<file path="config.mk">
export PLATFORM = ihp-sg13g2
export DESIGN_NAME = sort_entry_loader
export DESIGN_NICKNAME = d
export VERILOG_FILES = /design/src/rtl/sort_pkg.sv /design/src/rtl/key_debounce.sv /design/src/rtl/sort_entry_loader.sv
export SDC_FILE = /design/constraint.sdc
export NUM_CORES = 1
export LEC_CHECK = 0
export ABC_AREA = 1
export BUFFER_PORTS_ARGS = -buffer_cell sg13g2_buf_4
export CORE_MARGIN = 22
export CORE_UTILIZATION = 50
export DETAILED_ROUTE_END_ITERATION = 6
export MAX_ROUTING_LAYER = Metal4
export PLACE_DENSITY = 0.76
export SYNTH_ARGS = -nofsm -noshare
export SYNTH_HDL_FRONTEND = slang
export SYNTH_HIERARCHICAL = 1
export SYNTH_SLANG_ARGS = --single-unit
</file>
<file path="constraint.sdc">
create_clock -name clk -period 2.8 [get_ports clk]
set_input_delay 0.56 -clock clk [delete_from_list [all_inputs] [get_ports clk]]
set_output_delay 0.56 -clock clk [all_outputs]
set_load 0.03 [all_outputs]
</file>
<file path="src/rtl/sort_pkg.sv">
// Types and defaults shared between the entry loader and the bubble-sort datapath.
package sort_pkg;

    localparam int unsigned SORT_DATA_W    = 4;
    localparam int unsigned SORT_N_ENTRIES = 4;

    typedef enum logic [1:0] {
        COLLECT = 2'd0,
        FULL    = 2'd1,
        SORT    = 2'd2
    } sort_state_t;

endpackage

</file>
<file path="src/rtl/key_debounce.sv">
// Raw active-low button -> 2-FF synchronizer -> debounce counter -> one-cycle press pulse.
module key_debounce #(
    parameter int unsigned DEBOUNCE_CYCLES = 1_000_000
) (
    input  logic clk,
    input  logic rst_n,
    input  logic key_n,
    output logic press
);

    localparam int unsigned     CNT_W    = (DEBOUNCE_CYCLES > 1) ? $clog2(DEBOUNCE_CYCLES) : 1;
    localparam logic [CNT_W-1:0] CNT_LAST = CNT_W'(DEBOUNCE_CYCLES - 1);

    logic             sync_q1;
    logic             sync_q2;
    logic             level_q;
    logic             level_d1;
    logic             armed_q;
    logic [1:0]       fill_q;
    logic [CNT_W-1:0] cnt_q;

    always_ff @(posedge clk) begin
        if (!rst_n) begin
            sync_q1  <= 1'b1;
            sync_q2  <= 1'b1;
            level_q  <= 1'b1;
            level_d1 <= 1'b1;
            cnt_q    <= '0;
            fill_q   <= '0;
            armed_q  <= 1'b0;
        end else begin
            sync_q1  <= key_n;
            sync_q2  <= sync_q1;
            fill_q   <= {fill_q[0], 1'b1};
            level_d1 <= level_q;
            // Only arm once a real released level has come through the synchronizer,
            // so a button held across reset cannot produce a press.
            if (fill_q[1] && sync_q2) begin
                armed_q <= 1'b1;
            end
            if (sync_q2 == level_q) begin
                cnt_q <= '0;
            end else if (cnt_q == CNT_LAST) begin
                level_q <= sync_q2;
                cnt_q   <= '0;
            end else begin
                cnt_q <= cnt_q + 1'b1;
            end
        end
    end

    assign press = armed_q & level_d1 & ~level_q;

endmodule

</file>
<file path="src/rtl/sort_entry_loader.sv">
// Collects N_ENTRIES switch values on debounced load presses, then launches the sort on a go press.
module sort_entry_loader
    import sort_pkg::*;
#(
    parameter int unsigned DATA_W          = SORT_DATA_W,
    parameter int unsigned N_ENTRIES       = SORT_N_ENTRIES,
    parameter int unsigned DEBOUNCE_CYCLES = 1_000_000
) (
    input  logic                              clk,
    input  logic                              rst_n,
    input  logic                              load_n,
    input  logic                              go_n,
    input  logic [DATA_W-1:0]                 data_in,
    input  logic                              sort_done,
    output logic [N_ENTRIES*DATA_W-1:0]       entries,
    output logic [$clog2(N_ENTRIES+1)-1:0]    entry_cnt,
    output logic                              full,
    output logic                              start,
    output logic                              busy
);

    localparam int unsigned CNT_W = $clog2(N_ENTRIES + 1);

    sort_state_t       state_q;
    sort_state_t       state_d;
    logic              load_ev;
    logic              go_ev;
    logic              wr_en;
    logic              start_d;
    logic              clr_cnt;
    logic              start_q;
    logic [CNT_W-1:0]  cnt_q;
    logic [DATA_W-1:0] entry_q [N_ENTRIES];

    key_debounce #(.DEBOUNCE_CYCLES(DEBOUNCE_CYCLES)) u_load_key (
        .clk   (clk),
        .rst_n (rst_n),
        .key_n (load_n),
        .press (load_ev)
    );

    key_debounce #(.DEBOUNCE_CYCLES(DEBOUNCE_CYCLES)) u_go_key (
        .clk   (clk),
        .rst_n (rst_n),
        .key_n (go_n),
        .press (go_ev)
    );

    always_ff @(posedge clk) begin
        if (!rst_n) begin
            state_q <= COLLECT;
            start_q <= 1'b0;
        end else begin
            state_q <= state_d;
            start_q <= start_d;
        end
    end

    always_comb begin
        state_d = state_q;
        wr_en   = 1'b0;
        start_d = 1'b0;
        clr_cnt = 1'b0;
        unique case (state_q)
            COLLECT: begin
                if (load_ev && (cnt_q < CNT_W'(N_ENTRIES))) begin
                    wr_en = 1'b1;
                    if (cnt_q == CNT_W'(N_ENTRIES - 1)) begin
                        state_d = FULL;
                    end
                end
            end
            FULL: begin
                if (go_ev) begin
                    start_d = 1'b1;
                    state_d = SORT;
                end
            end
            SORT: begin
                if (sort_done) begin
                    clr_cnt = 1'b1;
                    state_d = COLLECT;
                end
            end
            default: state_d = COLLECT;
        endcase
    end

    always_ff @(posedge clk) begin
        if (!rst_n) begin
            cnt_q <= '0;
            for (int unsigned k = 0; k < N_ENTRIES; k++) begin
                entry_q[k] <= '0;
            end
        end else begin
            if (clr_cnt) begin
                cnt_q <= '0;
            end else if (wr_en) begin
                cnt_q <= cnt_q + 1'b1;
            end
            for (int unsigned k = 0; k < N_ENTRIES; k++) begin
                if (wr_en && (cnt_q == CNT_W'(k))) begin
                    entry_q[k] <= data_in;
                end
            end
        end
    end

    always_comb begin
        entries = '0;
        for (int unsigned k = 0; k < N_ENTRIES; k++) begin
            entries[k*DATA_W +: DATA_W] = entry_q[k];
        end
    end

    assign entry_cnt = cnt_q;
    assign full      = (state_q == FULL);
    assign busy      = (state_q == SORT);
    assign start     = start_q;

endmodule

</file>
==> results of run 1 <==
-- final cells by class --
class                           count  area [um^2]
Timing Repair Buffer               42        522.5
Sequential cell                    76         3723
Clock buffer                       17        391.9
Multi-Input combinational cell    239         2148
Tie cell                           76        551.6
Inverter                           64        357.4
Fill cell                         634         4596
Clock inverter                      4        21.77
-- registers in the layout (all words and copies together) (netlist names), 2 cells and up --
signal and count:
entry_cnt 3, entry_q 16, state_q 2, u_go_key/cnt_q 20, u_go_key/fill_q 2, u_load_key/cnt_q 20, u_load_key/fill_q 2
-- metrics by stage --
step           setup slack [ns]  cell area (um^2)  total power [W]  instances  hold slack (ns)
3_3_place_gp             0.9591              7303         0.001513        497           0.2456
6_report                  1.205              7717         0.002206        518           0.2564
4_1_cts                   1.189              7717         0.002224        518           0.2596
3_5_place_dp             0.9132              7303         0.001514        497           0.2483
5_1_grt                   1.014              7717         0.002271        518           0.2759
2_1_floorplan             1.499              6871         0.001500        461           0.2388
-- power groups by stage --
stage | registers (W) | logic (W) | clock network, W
after detailed placement | 0.00148 | 0.0000347 | 0
after global placement | 0.00148 | 0.0000345 | 0
final | 0.00146 | 0.0000370 | 0.000704
after global routing | 0.00146 | 0.0000424 | 0.000765
after CTS | 0.00146 | 0.0000348 | 0.000726
after floorplan | 0.00148 | 0.0000222 | 0
-- layout by cell type (no fill, tap or decap), types with 3 or more instances in the layout --
| cell type | instances |
|---|---|
| buf_4 | 31 |
| nor3_2 | 12 |
| nand2_2 | 3 |
| nand2b_1 | 5 |
| nor2_1 | 50 |
| nor3_1 | 40 |
| dfrbpq_1 | 76 |
| inv_1 | 65 |
| tiehi | 76 |
| o21ai_1 | 6 |
| nand2_1 | 54 |
| buf_1 | 12 |
| nand4_1 | 24 |
| nor2b_1 | 4 |
| a21oi_1 | 16 |
| nand3_1 | 15 |
| buf_8 | 16 |
-- worst reg2reg max path: cells and delay by family (launching register included) --
family	cells	stage delay, ns
buffers and inverters	1	0.10
DFF	1	0.21
and+or+nand+nor	9	1.15
-- cell families after synthesis --
family | count (synthesis) | share of synthesized area [%]
buf+inv | 70 | 7.067
simple gates | 216 | 30.53
flops | 76 | 58.71
other cells | 3 | 0.3433
compound gates | 23 | 3.348
-- worst paths after layout --
check,from,to,cells past startpoint
hold reg to reg,u_load_key/fill_q[0],u_load_key/fill_q[1],2
setup / recovery,u_load_key/cnt_q[0],u_load_key/cnt_q[16],10
setup reg to reg,u_load_key/cnt_q[0],u_load_key/cnt_q[16],10
hold / removal,u_load_key/fill_q[0],u_load_key/fill_q[1],2
-- metal layers --
metal / up-vias / global-route usage (%)
Metal2: 1122 / 14.95
Metal4: 0 / 0
Metal3: 43 / 7.786
Metal1: 1510 / -
Metal5: - / -
==> results.yml, run 1 <==
detailed_routing:
  route.metal4.wl_um: 171
  wl_metal2_um: 5273
  drt_iter0_markers: 136
  vias: 2675
  drt_wl_total_um: 9119
  metal3_length_um: 3674
  top_layer: "Metal4"
  route.detailed.drc: 0
  avgViaCountPerCell: 5.164
  dr.pass1.iters: 4
  wire_per_inst_um: 17.60
  postRouteAntennaNets: 0
power_and_ir_drop:
  p_sw_w: 0.0002985
  p_leak_nw: 322.7
  combPwrFrac_pct: 1.7
  internal_power_w: 0.001907
  power.density_nw_per_um2: 285.8
  p_clk_share_pct: 31.9
  seqPwrFrac_pct: 66.4
  p_sw_share_pct: 13.53
  ir_drop_mv: 1.904
clock_tree:
  cts_tree: "done"
  cts_hold_buf: 0
  cts_buffer_depth: 2
  htree_levels: 4
  cts_setup_buffers: 0
  cts_buffers: 17
  cts_resized: 0
  clkTransAtPathRegs_ns: 0.03
  clock-root-buffer: "buf_4"
  insertion_delay_ns: 0.33
  cts.sinks: 76
sta:
  hold_violations: 0
  fanout_violations: 1
  worstMarginPinSlew_ns: 0.2171
  final.min_clock_period_ns: 1.595
  tns_ns: 0
  rsz0062_at_grt: "no"
  fmax_mhz: 627.1
  finalSetupViolCount: 0
  fin_crit_sh_pct: 56.95
  drv_slew: 0
  max_slew_margin_pct: 91.34
  clock_skew_ns: 0.003033
floorplanning:
  core-area_um2: 12310
  die_h_um: 156.6
  io_pins: 31
  start_util_pct: 51.50
  die_area_um2: 24530
  die-width_um: 156.6
  taps: 0
  rows: 29
synth:
  synthCells: 388
  yosys-top-cells-count: "dfrbpq_1 (76), inv_1 (61), nand2_1 (54)"
  synth_top_area_share_pct: 58.71
  synth.distinct_cells: 25
  synth-seq-area-share_pct: 58.71
  ys_ff_latch: 76
  yosys_warnings: 5
  yosysMostFrequentCell: "dfrbpq_1"
  synth.area.top_cells: "dfrbpq_1 (59%), nand2_1 (6.2%), nor2_1 (5.7%), nor3_1 (5.7%), inv_1 (5.2%)"
  mappedNetlistArea_um2: 6341
  syn_area_per_cell_um2: 16.34
  yosys.area.top_type: "dfrbpq_1"
  ys.flop_type: "dfrbpq_1"
global_routing:
  grt_pass1_wl_um: 15000
  grt_max_degree: 17
  grt_overflow: 0
  track_usage_pct: 7.599
  antenna_found_initial: 0
  grt_pass1_vias: 2666
critical_path:
  max_stage_delay_ns: 0.21
  path_class: "register to register"
  start_kind: "register"
  crit_required_ns: 3.00
  r2r_slack_ns: 1.21
  cp_cell_sequence: "nand2_1 > nor3_2 > nand4_1 > nor3_2 > nand4_1 > nor3_2 > nand3_1 > inv_1 > nor2_1 > nor3_1"
  path_buf_inv: 1
  cp_data_arrival_time_ns: 1.80
  slowest_stage: "dfrbpq_1"
  cp_max_fo: 4
  end_kind: "register"
  critical_path.top_delay_family: "simple AND/OR/NAND/NOR gates"
  path_common_cell: "nor3_2"
outcome:
  status: "finished, violations left"
  violations: "fanout limit"
finish:
  final_util_pct: 62.67
  final_nets: 525
  syn_to_final_growth_pct: 21.69
  drive_gt1_share_pct: 13.13
  diodes: 0
placed_design:
  dp_hpwl_um: 7179
  numPortBuffers: 30
  gp_congestion: 0.5975
worst_hold_path:
  hp-class: "register to register"
job:
  drv_cap: 0
(Power assumes the default switching activity.)
==> run 2, diff against run 1 <==
==> constraint.sdc (replaced) <==
create_clock -name clk -period 1.6 [get_ports clk]
set_input_delay 0.32 -clock clk [delete_from_list [all_inputs] [get_ports clk]]
set_output_delay 0.32 -clock clk [all_outputs]
set_load 0.03 [all_outputs]
==> results.yml, run 2 (synthesis results as in run 1) <==
outcome:
  status: "finished, violations left"
  violations: "fanout limit, setup timing"
sta:
  fin_hold_ws_ns: 0.1502
  fmax_mhz: 600.9
  fanout_violations: 1
  final.min_clock_period_ns: 1.664
  max_slew_margin_pct: 92.24
  finalSetupViolCount: 5
  hold_violations: 0
  clock_skew_ns: 0.003816
  worstMarginPinSlew_ns: 0.1945
  rsz0062_at_grt: "yes"
  layout_setup_ws_ns: -0.06430
  drv_slew: 0
  fin_crit_sh_pct: 104.0
finish:
  final_nets: 564
  final_area_um2: 8078
  layout_commonest_cell: "tiehi"
  top_regs: "u_go_key/cnt_q: 20 flops, u_load_key/cnt_q: 20 flops, entry_q: 16 flops"
  layout_common_cells: "tiehi (76), dfrbpq_1 (72), inv_1 (63), nand2_1 (51), buf_1 (48)"
  multiInputGateArea_um2: 2195
  syn_to_final_growth_pct: 27.38
  diodes: 0
  seq_area_um2: 3730
  drive_gt1_share_pct: 15.62
  n_fill_cell: 626
critical_path:
  r2r_slack_ns: -0.06
  cp_data_arrival_time_ns: 1.87
  cp_cell_sequence: "nand2_2 > nor3_2 > nand4_1 > nor3_2 > nand4_1 > buf_2 > nor3_2 > nand3_1 > buf_4 > nor2_2 > nor2_2 > nor2_2"
  start_kind: "register"
  slowest_stage: "dfrbpq_2"
  cp_max_fo: 4
  path_class: "register to register"
  max_stage_delay_ns: 0.20
  crit_required_ns: 1.81
  end_kind: "register"
power_and_ir_drop:
  ir_drop_mv: 8.444
  power.density_nw_per_um2: 479.8
  p_leak_nw: 304.7
detailed_routing:
  wire_per_inst_um: 18.06
  top_layer: "Metal4"
  metal3_length_um: 3952
  postRouteAntennaNets: 0
  avgViaCountPerCell: 5.140
  vias: 2863
  dr.pass1.iters: 4
  drt_wl_total_um: 10060
  route.metal4.wl_um: 245
  wl_metal2_um: 5859
  route.detailed.drc: 0
  drt_iter0_markers: 191
placed_design:
  post-place-ws_ns: 0.08680
  gp_congestion: 0.5868
  place_area_um2: 7303
  numPortBuffers: 30
  dp_hpwl_um: 6906
clock_tree:
  cts_buffers: 17
  htree_levels: 4
  cts_tree: "done"
  insertion_delay_ns: 0.33
  clkTransAtPathRegs_ns: 0.03
  clock-root-buffer: "buf_4"
  cts.sinks: 76
  cts_buffer_depth: 2
global_routing:
  track_usage_pct: 7.456
  grt_pass1_vias: 2732
  antenna_found_initial: 0
  grt_pass1_wl_um: 14990
  grt_overflow: 0
  grt_max_degree: 17
floorplanning:
  start_util_pct: 51.50
  die_area_um2: 24530
  die_h_um: 156.6
  die-width_um: 156.6
  io_pins: 31
  core-area_um2: 12310
  rows: 29
  taps: 0
worst_hold_path:
  hp-class: "primary input to register"
job:
  drv_cap: 0
==> run 2: where the power goes <==
part            total, W  switching, W  internal, W
Sequential       0.00256    0.00000400      0.00256
Combinational  0.0000647     0.0000458    0.0000188
Clock            0.00125      0.000489     0.000759
==> run 2: worst max-delay path, delay by kind of cell, from the launching register on <==
kind | cells | cell delay (ns)
simple gates | 10 | 1.11
buf+inv | 2 | 0.22
flops | 1 | 0.20
==> run 2: final timing paths <==
kind                                      endpoint  cells past startpoint                from
worst max register to register  u_go_key/cnt_q[17]                     12   u_go_key/cnt_q[0]
worst min register to register  u_go_key/fill_q[1]                      2  u_go_key/fill_q[0]
worst max-delay path            u_go_key/cnt_q[17]                     12   u_go_key/cnt_q[0]
worst min-delay path              u_go_key/sync_q1                      2                go_n
==> run 2: timing repair <==
item / CTS / global route
hold buffers: 0 / 0
gates resized for setup: 0 / 17
setup endpoints to repair: 0 / 10
setup buffers: 0 / 39
==> run 2: per-stage QoR <==
step                      utilization [%]  cells  power, W  setup TNS, ns
after floorplan                         -    461  0.002626              0
after global placement              59.31    497  0.002648              0
after detailed placement            59.31    497  0.002649              0
after CTS                           62.67    518  0.003909              0
after global routing                65.61    557  0.003992        -0.9737
final                               65.61    557  0.003876        -0.1661
==> run 2: layer usage <==
metal | track usage, % | vias up
Metal1 | - | 1593
Metal2 | 14.38 | 1219
Metal3 | 7.858 | 51
Metal4 | 0 | 0
Metal5 | - | -
==> run 2: layout make-up <==
cell class / instances / area share (%)
clock buffers: 17 / 4.852
clock inverters: 4 / 0.2695
inverters: 64 / 4.515
multi-input cells: 239 / 27.18
flip-flops and latches: 76 / 46.18
tie cells: 76 / 6.828
repair buffers: 81 / 10.18
==> run 3, diff against run 2 <==
--- a/config.mk
+++ b/config.mk
@@ -7,9 +7,11 @@
 export LEC_CHECK = 0
 export ABC_AREA = 1
 export BUFFER_PORTS_ARGS = -buffer_cell sg13g2_buf_4
+export CORE_ASPECT_RATIO = 0.6
 export CORE_MARGIN = 22
 export CORE_UTILIZATION = 50
 export DETAILED_ROUTE_END_ITERATION = 6
+export GPL_ROUTABILITY_DRIVEN = 0
 export MAX_ROUTING_LAYER = Metal4
 export PLACE_DENSITY = 0.76
 export SYNTH_ARGS = -nofsm -noshare
==> results.yml, run 3 (synthesis results as in run 1) <==
outcome:
  status: "finished, violations left"
  violations: "fanout limit, setup timing"
critical_path:
  crit_required_ns: 1.75
  start_kind: "register"
  path_class: "register to register"
  max_stage_delay_ns: 0.21
  path_common_cell: "nor3_2"
  cp_cell_sequence: "nand2_2 > nor3_2 > nand4_1 > nor3_2 > nand4_1 > nor3_2 > nand3_1 > buf_4 > inv_2 > nor2_1 > nor3_1"
  end_kind: "register"
  cp_data_arrival_time_ns: 1.80
  cp_max_fo: 3
  slowest_stage: "nand4_1"
global_routing:
  grt_overflow: 0
  track_usage_pct: 8.266
  antenna_found_initial: 0
  grt_pass1_wl_um: 17100
  grt_pass1_vias: 2976
  grt_max_degree: 17
detailed_routing:
  wl_metal2_um: 5616
  route.detailed.drc: 0
  metal3_length_um: 5141
  wire_per_inst_um: 20.39
  dr.pass1.iters: 4
  postRouteAntennaNets: 0
  drt_wl_total_um: 11010
  avgViaCountPerCell: 5.441
  route.metal4.wl_um: 252
  drt_iter0_markers: 209
  vias: 2938
sta:
  fin_crit_sh_pct: 102.9
  fanout_violations: 1
  worstMarginPinSlew_ns: 0.2466
  finalSetupViolCount: 5
  drv_slew: 0
  layout_setup_ws_ns: -0.04683
  hold_violations: 0
  final.min_clock_period_ns: 1.647
  tns_ns: -0.1472
  fmax_mhz: 607.2
  rsz0062_at_grt: "yes"
  max_slew_margin_pct: 90.17
  clock_skew_ns: 0.002678
finish:
  syn_to_final_growth_pct: 30.99
  final_area_um2: 8306
  layout_commonest_cell: "tiehi"
  drive_gt1_share_pct: 16.67
  finalNonFillerCells: 540
  layout_common_cells: "tiehi (76), dfrbpq_1 (71), inv_1 (62), nand2_1 (50), nor2_1 (45)"
  diodes: 0
  final_nets: 547
  top_regs: "u_go_key/cnt_q: 20 flops, u_load_key/cnt_q: 20 flops, entry_q: 16 flops"
clock_tree:
  cts_buffer_depth: 2
  cts_hold_buf: 0
  cts_buffers: 17
  cts_tree: "done"
  htree_levels: 4
  cts.sinks: 76
  insertion_delay_ns: 0.29
  clkTransAtPathRegs_ns: 0.03
  clock-root-buffer: "buf_8"
placed_design:
  numPortBuffers: 30
  placed_cells: 497
  dp_hpwl_um: 7798
  post-place-ws_ns: 0.01277
  place_area_um2: 7305
power_and_ir_drop:
  finalPower_w: 0.004760
  internal_power_w: 0.004083
  ir_drop_mv: 5.576
  power.density_nw_per_um2: 573.0
  p_leak_nw: 286.4
  p_sw_w: 0.0006765
  p_clk_share_pct: 44.6
  p_sw_share_pct: 14.21
  combPwrFrac_pct: 1.4
  seqPwrFrac_pct: 53.9
worst_hold_path:
  hp-class: "primary input to register"
floorplanning:
  taps: 0
  die-width_um: 189.4
  io_pins: 31
  die_h_um: 131.2
  start_util_pct: 52.60
  die_area_um2: 24850
  core-area_um2: 12050
  rows: 22
job:
  drv_cap: 0
==> run 3: changes by cell type in the layout (fill, tap and decap cells not counted), moves of 2 or more <==
cell    change
inv_2       +2
buf_1      -17
buf_8      -15
buf_16     +16
buf_4       -2
==> run 3: repair_timing <==
item | 4_1_cts | 5_1_grt
setup buffers | 0 | 22
gates resized for setup | 0 | 19
endpoints found under the hold margin | 0 | 0
endpoints found under the setup margin | 0 | 10
==> run 3: final timing paths <==
kind | from | to | slack (ns) | depth (start not counted)
setup reg to reg | u_load_key/cnt_q[1] | u_load_key/cnt_q[16] | -0.05 | 11
hold reg to reg | u_go_key/fill_q[0] | u_go_key/fill_q[1] | 0.26 | 2
hold / removal | rst_n | u_load_key/fill_q[0] | 0.15 | 1
setup / recovery | u_load_key/cnt_q[1] | u_load_key/cnt_q[16] | -0.05 | 11
==> run 3: critical path: cells and delay by family, from the launching register on <==
kind	cells	cell delay (ns)
buffers and inverters	2	0.15
flip-flops	1	0.20
AND/OR/NAND/NOR	9	1.14
==> run 3: per-stage QoR <==
| stage | utilization (%) | hold WS (ns) |
|---|---|---|
| final | 68.90 | 0.1469 |
| after global routing | 68.90 | 0.1219 |
| after CTS | 66.99 | 0.1318 |
| after detailed placement | 60.60 | 0.2449 |
| after global placement | 60.60 | 0.2441 |
| after floorplan | - | 0.2388 |
==> run 3: power by group through the flow <==
stage | Clock, W | Combinational (W) | Sequential (W)
2_1_floorplan | 0 | 0.0000388 | 0.00259
3_3_place_gp | 0 | 0.0000622 | 0.00259
3_5_place_dp | 0 | 0.0000628 | 0.00259
4_1_cts | 0.00215 | 0.0000637 | 0.00257
5_1_grt | 0.00222 | 0.0000785 | 0.00257
6_report | 0.00212 | 0.0000687 | 0.00257
==> run 3: per-layer routing <==
layer	up-vias	share of wire [%]	track usage [%]
Metal1	1548	-	-
Metal2	1335	51	13.54
Metal3	55	47	10.56
Metal4	0	2.3	0
Metal5	-	0	-
==> run 3: layout make-up <==
class,count,area [um^2]
fill,563,3749
sequential,76,3732
multi-input combinational,239,2195
clock buffer,17,749.3
timing repair buffer,64,693.1
tie,76,551.6
inverter,64,362.9
clock inverter,4,21.77
